### src/rtl/countdown_timer.sv
// countdown_timer: MM:SS.cc countdown timer with four push-buttons.
//   CLOCK_50 : system clock, all state on the rising edge
//   RST_N    : asynchronous reset, active low
//   KEY[3:0] : raw buttons, active low: [0] start/pause, [1] clear,
//              [2] +1 min, [3] +10 s
//   TIME_BCD : {m_t, m_o, s_t, s_o, c_t, c_o}; preset in IDLE, count otherwise
//   STATE    : 0=IDLE 1=RUN 2=PAUSE 3=DONE
//   ALARM    : high while in DONE
// Each key runs through its own synchronizer/debouncer lane. A lane emits a
// one-cycle press pulse on an accepted 1->0 level change. Every output comes
// straight from a flop.

// Per-key lane: 2-flop synchronizer, debounce counter and press pulse.
module countdown_timer_key #(
  parameter int DB_CYCLES = 500000
) (
  input  logic CLOCK_50,
  input  logic RST_N,
  input  logic key_raw,
  output logic press
);
  localparam int CW = $clog2(DB_CYCLES + 1);

  logic [1:0]    sync;
  logic          level;
  logic [CW-1:0] cnt;

  // cnt counts consecutive synchronized samples that differ from the
  // accepted level. The input is binary, so these samples all match each
  // other. A sample equal to the accepted level restarts the run.
  always_ff @(posedge CLOCK_50 or negedge RST_N) begin
    if (!RST_N) begin
      sync  <= 2'b11;
      level <= 1'b1;
      cnt   <= '0;
      press <= 1'b0;
    end else begin
      sync  <= {sync[0], key_raw};
      press <= 1'b0;
      if (sync[1] == level) begin
        cnt <= '0;
      end else if (cnt == CW'(DB_CYCLES - 1)) begin
        level <= sync[1];
        cnt   <= '0;
        press <= ~sync[1];
      end else begin
        cnt <= cnt + 1'b1;
      end
    end
  end
endmodule

module countdown_timer #(
  parameter int DIV       = 500000,
  parameter int DB_CYCLES = 500000
) (
  input  logic        CLOCK_50,
  input  logic        RST_N,
  input  logic [3:0]  KEY,
  output logic [23:0] TIME_BCD,
  output logic [1:0]  STATE,
  output logic        ALARM
);
  typedef struct packed {
    logic [3:0] m_t, m_o, s_t, s_o, c_t, c_o;
  } bcd_t;

  typedef enum logic [1:0] {IDLE = 2'd0, RUN = 2'd1, PAUSE = 2'd2, DONE = 2'd3} st_t;

  localparam int   PW       = (DIV > 1) ? $clog2(DIV) : 1;
  localparam bcd_t RST_TIME = bcd_t'(24'h010000);

  logic [3:0]    press;
  st_t           state, state_nxt;
  bcd_t          preset, preset_nxt;
  bcd_t          count, count_nxt, count_dec;
  logic [PW-1:0] presc, presc_nxt;
  logic          tick;

  countdown_timer_key #(.DB_CYCLES(DB_CYCLES)) u_key [3:0] (
    .CLOCK_50 (CLOCK_50),
    .RST_N    (RST_N),
    .key_raw  (KEY),
    .press    (press)
  );

  // Decrement by one centisecond with BCD borrow through every digit.
  function automatic bcd_t bcd_dec(input bcd_t t);
    bcd_t r;
    r = t;
    if (t.c_o != 4'd0) r.c_o = t.c_o - 4'd1;
    else begin
      r.c_o = 4'd9;
      if (t.c_t != 4'd0) r.c_t = t.c_t - 4'd1;
      else begin
        r.c_t = 4'd9;
        if (t.s_o != 4'd0) r.s_o = t.s_o - 4'd1;
        else begin
          r.s_o = 4'd9;
          if (t.s_t != 4'd0) r.s_t = t.s_t - 4'd1;
          else begin
            r.s_t = 4'd5;
            if (t.m_o != 4'd0) r.m_o = t.m_o - 4'd1;
            else begin
              r.m_o = 4'd9;
              r.m_t = (t.m_t != 4'd0) ? t.m_t - 4'd1 : 4'd5;
            end
          end
        end
      end
    end
    return r;
  endfunction

  assign count_dec = bcd_dec(count);

  // Next-state logic. The key-priority chain (1 > 0 > 2 > 3) is expressed
  // by the if/else ordering. Inside RUN a start/pause or clear event takes
  // the cycle, so a coincident tick is dropped.
  always_comb begin
    state_nxt  = state;
    preset_nxt = preset;
    count_nxt  = count;
    presc_nxt  = presc;
    tick       = 1'b0;

    if (state == RUN) begin
      tick      = (presc == PW'(DIV - 1));
      presc_nxt = tick ? '0 : presc + 1'b1;
    end

    case (state)
      IDLE: begin
        if (press[1]) begin
          preset_nxt = '0;
        end else if (press[0]) begin
          if (preset != '0) begin
            count_nxt = preset;
            presc_nxt = '0;
            state_nxt = RUN;
          end
        end else if (press[2]) begin
          if (preset.m_o == 4'd9) begin
            preset_nxt.m_o = 4'd0;
            preset_nxt.m_t = (preset.m_t == 4'd5) ? 4'd0 : preset.m_t + 4'd1;
          end else begin
            preset_nxt.m_o = preset.m_o + 4'd1;
          end
        end else if (press[3]) begin
          // +10 s wraps inside the tens digit; minutes are left alone.
          preset_nxt.s_t = (preset.s_t == 4'd5) ? 4'd0 : preset.s_t + 4'd1;
        end
      end
      RUN: begin
        if (press[1]) begin
          state_nxt = IDLE;
        end else if (press[0]) begin
          state_nxt = PAUSE;
        end else if (tick) begin
          count_nxt = count_dec;
          if (count_dec == '0) state_nxt = DONE;
        end
      end
      PAUSE: begin
        if (press[1])      state_nxt = IDLE;
        else if (press[0]) state_nxt = RUN;
      end
      DONE: begin
        if (press[1] || press[0]) state_nxt = IDLE;
      end
      default: state_nxt = IDLE;
    endcase
  end

  // The display and alarm registers load from next-state values, so they
  // change on the same edge as STATE.
  always_ff @(posedge CLOCK_50 or negedge RST_N) begin
    if (!RST_N) begin
      state    <= IDLE;
      preset   <= RST_TIME;
      count    <= RST_TIME;
      presc    <= '0;
      TIME_BCD <= RST_TIME;
      ALARM    <= 1'b0;
    end else begin
      state    <= state_nxt;
      preset   <= preset_nxt;
      count    <= count_nxt;
      presc    <= presc_nxt;
      TIME_BCD <= (state_nxt == IDLE) ? preset_nxt : count_nxt;
      ALARM    <= (state_nxt == DONE);
    end
  end

  assign STATE = state;
endmodule

### config.mk
export PLATFORM = ihp-sg13g2
export DESIGN_NAME = countdown_timer
export DESIGN_NICKNAME = d
export VERILOG_FILES = /design/src/rtl/countdown_timer.sv
export SDC_FILE = /design/constraint.sdc
export NUM_CORES = 1
export LEC_CHECK = 0
export BUFFER_PORTS_ARGS = -buffer_cell sg13g2_buf_4
export CAP_MARGIN = 20
export CORE_ASPECT_RATIO = 1.1
export CORE_MARGIN = 20
export CORE_UTILIZATION = 30
export CTS_CLUSTER_DIAMETER = 80
export CTS_CLUSTER_SIZE = 6
export DETAILED_ROUTE_END_ITERATION = 7
export SLEW_MARGIN = 30
export SYNTH_ARGS = -nofsm -noshare
export SYNTH_HDL_FRONTEND = slang
export SYNTH_SLANG_ARGS = --single-unit
### constraint.sdc
create_clock -name CLOCK_50 -period 2.25 [get_ports CLOCK_50]
set_input_delay 0.225 -clock CLOCK_50 [delete_from_list [all_inputs] [get_ports CLOCK_50]]
set_output_delay 0.225 -clock CLOCK_50 [all_outputs]
set_load 0.02 [all_outputs]
* Word level (Yosys, flattened, before mapping)
Cells that the tools add are included.
** Storage, ports and cells
- Register bits after elaboration :: 186
- Logic and storage cells :: 149
** Cells by class
- $add $sub $neg :: 14
- Equal/unequal tests :: 16
- Multiplexer cells :: 64
- Bitwise operators :: 8
- Reduce and logical (&&, ||, !) cells :: 15
** Operator list (count)
- two-way mux 19 bit :: 14
- two-way mux 24 bit :: 8
- adder 19 x 1 -> 19 bit, second input constant :: 5
- == test 19 bit, second input constant :: 5
- two-way mux 4 bit :: 13
- two-way mux 12 bit :: 4
- case mux 24 bit (2 select lines) :: 1
- logical NOT 24 bit :: 1
- nonzero test 24 bit :: 1
- nonzero test 4 bit :: 6
- subtractor 4 x 1 -> 4 bit, second input constant :: 6
- two-way mux 2 bit :: 10
- two-way mux 20 bit :: 1
- two-way mux 16 bit :: 1
- two-way mux 8 bit :: 2
- adder 4 x 1 -> 4 bit, second input constant :: 3
- two-way mux 1 bit :: 9
- == test 4 x 3 -> 1 bit, second input constant :: 2
- NOT 1 bit :: 8
- case mux 2 bit (4 select lines) :: 1
- AND reduction 2 bit :: 4
- == test 2 bit, second input constant :: 3
- == test 1 bit :: 4
- == test 4 bit, second input constant :: 1
- 3 further kinds :: 4

* Logic depth before layout (Yosys ltp)
Gate-level depths: netlist of run 1.
- Word-level depth :: 15
- Mapped depth :: 10

* By module
From an unflattened synthesis of run 1, not the netlist that was laid out.
** Second synthesis, totals
- Cell total of the unflattened synthesis :: 1007
- Area, all modules :: 17684.4 um^2
** Modules (own cells, without submodules)
- countdown_timer :: instances 1, cells an instance 559, area each 9447.0 um^2
- countdown_timer_key :: instances 4, cells an instance 112, area each 2059.3 um^2

* Worst setup path after synthesis of run 1
Ideal clock, no wire load.
- Path type :: reg2reg
- Start :: register state[0] (netlist: STATE[0])
- End :: register presc[17]
- Library setup time :: 0.121 ns
- Arrival time :: 1.276 ns
- Path slack :: 0.853 ns
- Cell stages (with the launch flop) :: 10
- Path buffers :: 3
- Period minus slack after synthesis :: 1.397 ns
- Cells stage by stage :: dfrbpq_1 buf_8 nor2b_2 buf_4 nand4_1 buf_2 nor3_2 nand4_1 xor2_1 nor2_1
** Between the ends
- Word-level cells in the longest chain between the ends :: 6
- Elaborated cells on any way between the ends :: 7
** Ends and longest elaborated chain
- from (decl) :: line 74 : st_t state, state_nxt;
- from (signal assigned) :: line 186 : state <= state_nxt;
- == test 2 x 1 -> 1 bit :: line 127 : if (state == RUN) begin
- two-way mux 19 bit :: line 127
- two-way mux 19 bit :: line 137 : if (preset != '0) begin
- two-way mux 19 bit :: line 136 : end else if (press[0]) begin
- two-way mux 19 bit :: line 134 : if (press[1]) begin
- two-way mux 19 bit (*) :: line 132 : case (state)
- net presc_nxt[17] :: line 77 : logic [PW-1:0] presc, presc_nxt;
- to (signal assigned) :: line 189 : presc <= presc_nxt;
- to (decl) :: line 77
The timed path passes the listed nets; every way through them passes the cells marked *.
A chain may end at the register's enable or synchronous reset.

* Worst setup path after layout of run 1
- Start :: register count[0] (netlist name)
- End :: register TIME_BCD[13]
** Between the ends
- Word-level cells in the longest chain between the ends :: 10
- Elaborated cells on any way between the ends :: 16
** Ends and longest elaborated chain
- from (decl) :: line 76 : bcd_t count, count_nxt, count_dec;
- from (signal assigned) :: line 188 : count <= count_nxt;
- subtractor 4 x 1 -> 4 bit / nonzero test 4 bit (equally long branches) :: line 91 : if (t.c_o != 4'd0) r.c_o = t.c_o - 4'd1;
- two-way mux 4 bit / two-way mux 20 bit (equally long branches) :: line 91
- logical NOT 24 bit :: line 161 : if (count_dec == '0) state_nxt = DONE;
- two-way mux 2 bit :: line 161
- two-way mux 2 bit :: line 159 : end else if (tick) begin
- two-way mux 2 bit :: line 157 : end else if (press[0]) begin
- two-way mux 2 bit :: line 155 : if (press[1]) begin
- case mux 2 bit (4 select lines) :: line 132
- logical NOT 2 bit :: line 190 : TIME_BCD <= (state_nxt == IDLE) ? preset_nxt : count_nxt;
- two-way mux 24 bit (*) :: line 190
- to (signal assigned) :: line 190
- to (decl) :: line 60 : output logic [23:0] TIME_BCD,
Mark *: on every way between the ends. The rest lies on a longest branch, timed or not.

==> flow_metrics.py, run 1 <==
metrics = {
    "run_status": {
        "status": "complete, but fails checks",
        "violations": "max-fanout violations",
    },
    "floorplan": {
        "rows": 65,
        "tap_cells": 0,
        "die_w_um": 267,
        "io_pins": 33,
        "fp.dieArea_um2": 77300,
        "core_um2": 55700,
        "die_y_um": 290,
        "initial_core_util_pct": 30.5,
    },
    "clocking": {
        "cts_resized": 0,
        "cts_tree": "done",
        "numCtsBuffers": 49,
        "htreeDepth": 5,
        "clk_latency_ns": 0.37,
        "clockBufferDepth": 3,
        "cts_num_sinks": 186,
        "path_clk_slew_ns": 0.03,
        "cts_root_buffer": "buf_8",
    },
    "global_routing": {
        "grt_overflow": 0,
        "grt_max_degree": 17,
        "top_usage_layer": "Metal2",
        "antenna_found_initial": 0,
        "use_metal3_pct": 7.88,
        "grt.total_usage_pct": 4.86,
        "use_metal2_pct": 11.9,
        "grt_pass1_wl_mm": 45.3,
        "grt_pass1_vias": 7072,
        "grt_util_metal4_pct": 0.0780,
    },
    "synth": {
        "synth_top_area_share_pct": 53.7,
        "synth_xor_area_share_pct": 8.46,
        "ys_seq_elements": 186,
        "synth.area.top_cells": "dfrbpq_1 (54%), nor2_1 (6.2%), xor2_1 (4.3%)",
        "syn_area_um2": 17000,
        "synthMuxAreaShare_pct": 2.56,
        "synth_comb_area_leader": "simple AND/OR/NAND/NOR gates",
        "synth_nets": 972,
        "yosysWarningCount": 1,
        "synthCells": 966,
        "ys_seq_area_share_pct": 53.7,
        "synthSimpleGateAreaFrac_pct": 24.2,
        "synth-compound-area-share_pct": 5.68,
        "synth_cell_type_count": 34,
        "yosysTopAreaCell": "dfrbpq_1",
        "postSynthAreaPerCell_um2": 17.6,
    },
    "sta": {
        "drv_fanout": 1,
        "hold_viol": 0,
        "setup-tns-final_ns": 0,
        "worst_slew_pin_slew_ns": 0.410,
        "setup-violations-final": 0,
        "skew_ns": 0.00908,
        "maxSlewHeadroom_pct": 83.7,
        "min_period_ns": 1.80,
        "rsz0062_at_grt": "no",
        "maxSlewViolCount": 0,
        "fmax_mhz": 557,
        "period_share_pct": 79.8,
    },
    "routing": {
        "ant_nets": 0,
        "drt_drc_violations_left": 0,
        "wl_mm": 27.8,
        "wl_metal3_mm": 12.4,
        "vias": 6849,
        "wl_per_cell_um": 26.3,
        "wl_metal4_um": 782,
        "first_iter_violations": 309,
        "drtPass1Iterations": 5,
        "routed_via_density": 6.48,
        "wl_metal2_mm": 14.6,
    },
    "cells_and_area": {
        "final_cell_mix": "dfrbpq_1 (186), nor2_1 (146), inv_1 (63)",
        "fin_cells": 1057,
        "design_area_um2": 18900,
        "n_antenna_cell": 0,
        "drive_above_1_share_pct": 9.84,
        "layout_commonest_cell": "dfrbpq_1",
        "fillCellCount": 3548,
        "area_delta_synth_final_pct": 11.3,
        "nets": 1059,
    },
    "worst_setup_path": {
        "worst_ep_arrival_time_ns": 2.04,
        "crit_path_max_fanout": 8,
        "cp_data_required_time_ns": 2.50,
        "end_kind": "flop",
        "crit_type": "reg -> reg",
        "worstSetupStartpointType": "flop",
    },
    "placement": {
        "placed_area_um2": 17300,
        "place_inst": 998,
        "dp.final_hpwl_mm": 20.6,
        "gp_routability_congestion": 0.493,
        "io_buffers": 32,
    },
    "worst_hold_path": {
        "hp-class": "reg -> reg",
    },
    "pwr": {
        "leakage_nw": 2400,
        "peakVddDrop_mv": 4.56,
        "power.density_nw_per_um2": 409,
        "p_total_w": 0.00773,
    },
    "flow_run": {
        "cap_violations": 0,
    },
}
cell usage after synthesis (all sizes together):
cell / number
nand3: 37
or4: 4
nand2: 60
inv: 57
and3: 5
dfrbpq: 186
a21o: 7
and2: 38
nor2: 149
a221oi: 17
nand2b: 11
o21ai: 28
nand4: 31
xnor2: 49
mux2: 24
nor4: 38
or3: 11
nand3b: 2
a21oi: 24
xor2: 50
nor2b: 10
a22oi: 14
and4: 12
nor3: 28
or2: 11
buf: 63
registers in the layout (all words and copies together), names as in the netlist:
signal,count
presc,19
count,24
u_key.cnt,76
u_key.sync,8
u_key.press,4
preset,24
STATE,2
u_key.level,4
ALARM,1
TIME_BCD,24
timing repair:
action,4_1_cts,5_1_grt
hold endpoints to repair,4,0
setup buffers,0,0
hold buffers,4,0
area by class of cell:
class / instances / area [um^2] / area share [%]
Inverter: 57 / 310 / 1.64
Sequential cell: 186 / 9110 / 48.2
Timing Repair Buffer: 99 / 992 / 5.25
Clock inverter: 6 / 32.7 / 0.173
Clock buffer: 49 / 1500 / 7.96
Multi-Input combinational cell: 660 / 6950 / 36.8
critical path: stages (launching register included):
cell,delay [ns]
dfrbpq_1,0.22
nor4_2,0.25
nand3_1,0.37
buf_1,0.22
nor2_1,0.12
mux2_1,0.19
a221oi_1,0.18
a21oi_1,0.11
per-stage QoR:
stage	util (%)	hold slack (ns)	setup slack, ns
6_report	34.0	0.191	0.455
5_1_grt	34.0	0.193	0.280
4_1_cts	34.0	0.192	0.449
3_5_place_dp	31.1	0.184	0.466
3_3_place_gp	31.1	0.184	0.450
2_1_floorplan	-	0.184	0.853
routing by layer:
| layer | vias to the layer above | part of all wire, % |
|---|---|---|
| Metal5 | - | 0.097 |
| Metal4 | 6 | 2.8 |
| Metal3 | 106 | 45 |
| Metal2 | 3132 | 52 |
| Metal1 | 3605 | - |
worst paths after layout:
path | start | to | slack [ns] | depth (start not counted)
worst min-delay path | u_key[2].sync[0]$_DFF_PN1_ | u_key[2].sync[1]$_DFF_PN1_ | 0.19 | 0
min in group asynchronous | RST_N | TIME_BCD[21]$_DFF_PN0_ | 0.21 | 2
worst max-delay path | count[0]$_DFF_PN0_ | TIME_BCD[13]$_DFF_PN0_ | 0.45 | 7
worst min register to register | u_key[2].sync[0]$_DFF_PN1_ | u_key[2].sync[1]$_DFF_PN1_ | 0.19 | 0
worst max register to register | count[0]$_DFF_PN0_ | TIME_BCD[13]$_DFF_PN0_ | 0.45 | 7
max in group asynchronous | RST_N | u_key[2].cnt[11]$_DFF_PN0_ | 1.46 | 4
power breakdown:
group           total, W  internal [W]  switching (W)
clock network    0.00312       0.00212        0.00100
logic          0.0000948     0.0000300      0.0000647
registers        0.00451       0.00450      0.0000132
cells by family after synthesis:
group | Yosys count
AND/OR/NAND/NOR | 447
buffers and inverters | 120
multiplexers | 24
AO/OA/AOI/OAI | 90
flip-flops | 186
XOR/XNOR | 99
Note: power is estimated with default switching activity, not from simulation.
==> run 2: changes to the inputs <==
Clock period 2.25 ns to 1.6 ns, I/O delays scaled along.
==> run 2 against run 1 <==
The flow still finishes with violations (max-fanout violations). Clock power rose by 41%. Flip-flop and latch count unchanged. Utilization rose by 1.1 points. Critical path depth is 1 higher. Sequential power grew 41%. Final area grew 3.3%. Worst hold slack got worse by 0.0049 ns.
==> flow_metrics.py, run 2 (synthesized netlist as in run 1, its figures left out) <==
metrics = {
    "floorplan": {
        "initial_core_util_pct": 30.5,
        "rows": 65,
        "die_w_um": 267,
        "core_um2": 55700,
        "io_pins": 33,
        "die_y_um": 290,
        "fp.dieArea_um2": 77300,
        "tap_cells": 0,
    },
    "clocking": {
        "htreeDepth": 5,
        "clockBufferDepth": 3,
        "clk_latency_ns": 0.38,
        "cts_tree": "done",
        "path_clk_slew_ns": 0.03,
        "numCtsBuffers": 49,
        "cts_root_buffer": "buf_8",
        "cts_num_sinks": 186,
    },
    "global_routing": {
        "grt.total_usage_pct": 5.03,
        "grt_overflow": 0,
        "grt_max_degree": 17,
        "grt_pass1_vias": 7461,
        "antenna_found_initial": 0,
        "grt_pass1_wl_mm": 46.8,
    },
    "cells_and_area": {
        "n_antenna_cell": 0,
        "top_register": "u_key.cnt",
        "utilization_pct": 35.1,
        "layout_commonest_cell": "dfrbpq_1",
        "largest_register_ffs": 76,
        "final_cell_mix": "dfrbpq_1 (186), nor2_1 (146), buf_1 (113)",
        "nets": 1130,
        "drive_above_1_share_pct": 10.9,
        "area_delta_synth_final_pct": 15.0,
    },
    "sta": {
        "period_share_pct": 96.6,
        "maxSlewViolCount": 0,
        "min_period_ns": 1.55,
        "drv_fanout": 1,
        "maxSlewHeadroom_pct": 87.6,
        "hold_viol": 0,
        "fmax_mhz": 647,
        "setup-violations-final": 0,
        "skew_ns": 0.00715,
        "worst_slew_pin_slew_ns": 0.312,
    },
    "routing": {
        "drt_drc_violations_left": 0,
        "vias": 7203,
        "drtPass1Iterations": 5,
        "wl_mm": 29.3,
        "routed_via_density": 6.39,
        "first_iter_violations": 389,
        "wl_per_cell_um": 25.9,
        "ant_nets": 0,
    },
    "worst_setup_path": {
        "slowest_delay_ns": 0.21,
        "critPathBufInv": 2,
        "crit_type": "reg -> reg",
        "cp_data_required_time_ns": 1.85,
        "worstSetupStartpointType": "flop",
        "end_kind": "flop",
        "worst_ep_arrival_time_ns": 1.80,
        "crit_family": "simple AND/OR/NAND/NOR gates",
        "cp_cell_sequence": "nor4_1 -> nand4_1 -> nor3_2 -> buf_2 -> buf_2 -> a21o_1 -> nand4_1 -> mux2_1",
        "critPathSlowestCell": "dfrbpq_1",
        "crit_path_max_fanout": 7,
    },
    "pwr": {
        "power.density_nw_per_um2": 558,
        "p_total_w": 0.0109,
        "leakage_nw": 2360,
        "peakVddDrop_mv": 5.68,
    },
    "run_status": {
        "status": "complete, but fails checks",
        "violations": "max-fanout violations",
    },
    "placement": {
        "io_buffers": 32,
        "dp.final_hpwl_mm": 22.1,
        "gp_routability_congestion": 0.507,
    },
    "flow_run": {
        "cap_violations": 0,
    },
    "worst_hold_path": {
        "hp-class": "in -> async",
    },
}
[run 2: cell types whose count changed in the layout (fill, tap and decap cells not counted), sizes merged]
cell and delta:
buf +71
[run 2: timing repair]
| action | CTS | global route |
|---|---|---|
| setup buffers | 0 | 7 |
| endpoints found under the hold margin | 4 | 0 |
| hold buffers | 4 | 0 |
| resized for setup | 0 | 3 |
| setup endpoints to repair | 0 | 21 |
[run 2: per-layer routing]
layer | vias to the layer above | routed length (um) | share of wire, % | track usage (%)
Metal5 | - | 0 | 0 | 0
Metal4 | 0 | 714 | 2.4 | 0.0668
Metal3 | 117 | 12800 | 44 | 8.00
Metal2 | 3344 | 15800 | 54 | 12.6
Metal1 | 3742 | - | - | -
[run 2: worst paths after layout]
path | start | endpoint | slack [ns] | cells past startpoint
worst max-delay path | presc[7]$_DFF_PN0_ | TIME_BCD[14]$_DFF_PN0_ | 0.05 | 8
worst min-delay path | RST_N | preset[18]$_DFF_PN0_ | 0.19 | 2
worst max register to register | presc[7]$_DFF_PN0_ | TIME_BCD[14]$_DFF_PN0_ | 0.05 | 8
worst min register to register | u_key[1].sync[0]$_DFF_PN1_ | u_key[1].sync[1]$_DFF_PN1_ | 0.19 | 0
max in group asynchronous | RST_N | preset[20]$_DFF_PN0_ | 1.06 | 3
min in group CLOCK_50 | u_key[1].sync[0]$_DFF_PN1_ | u_key[1].sync[1]$_DFF_PN1_ | 0.19 | 0
[run 2: cell type report]
class | instances | area [um^2]
clock buffer | 49 | 1500
clock inverter | 6 | 32.7
fill | 3538 | 36100
inverter | 57 | 310
multi-input combinational | 660 | 6950
sequential | 186 | 9110
timing repair buffer | 170 | 1610
[run 2: power by group]
| part | switching (W) | internal (W) |
|---|---|---|
| logic | 0.0000935 | 0.0000472 |
| clock network | 0.00142 | 0.00298 |
| registers | 0.0000192 | 0.00632 |
| total | 0.00154 | 0.00935 |
[run 2: through the flow]
stage                     setup slack (ns)  setup TNS (ns)  cells  instance area [um^2]  hold slack [ns]
after detailed placement            0.0400               0   1062                 17900            0.184
after CTS                           0.0344               0   1121                 19500            0.175
after global routing              -0.00459        -0.00459   1128                 19500            0.179
after global placement              0.0600               0   1062                 17900            0.184
final                               0.0544               0   1128                 19500            0.186
after floorplan                      0.203               0    966                 17000            0.184
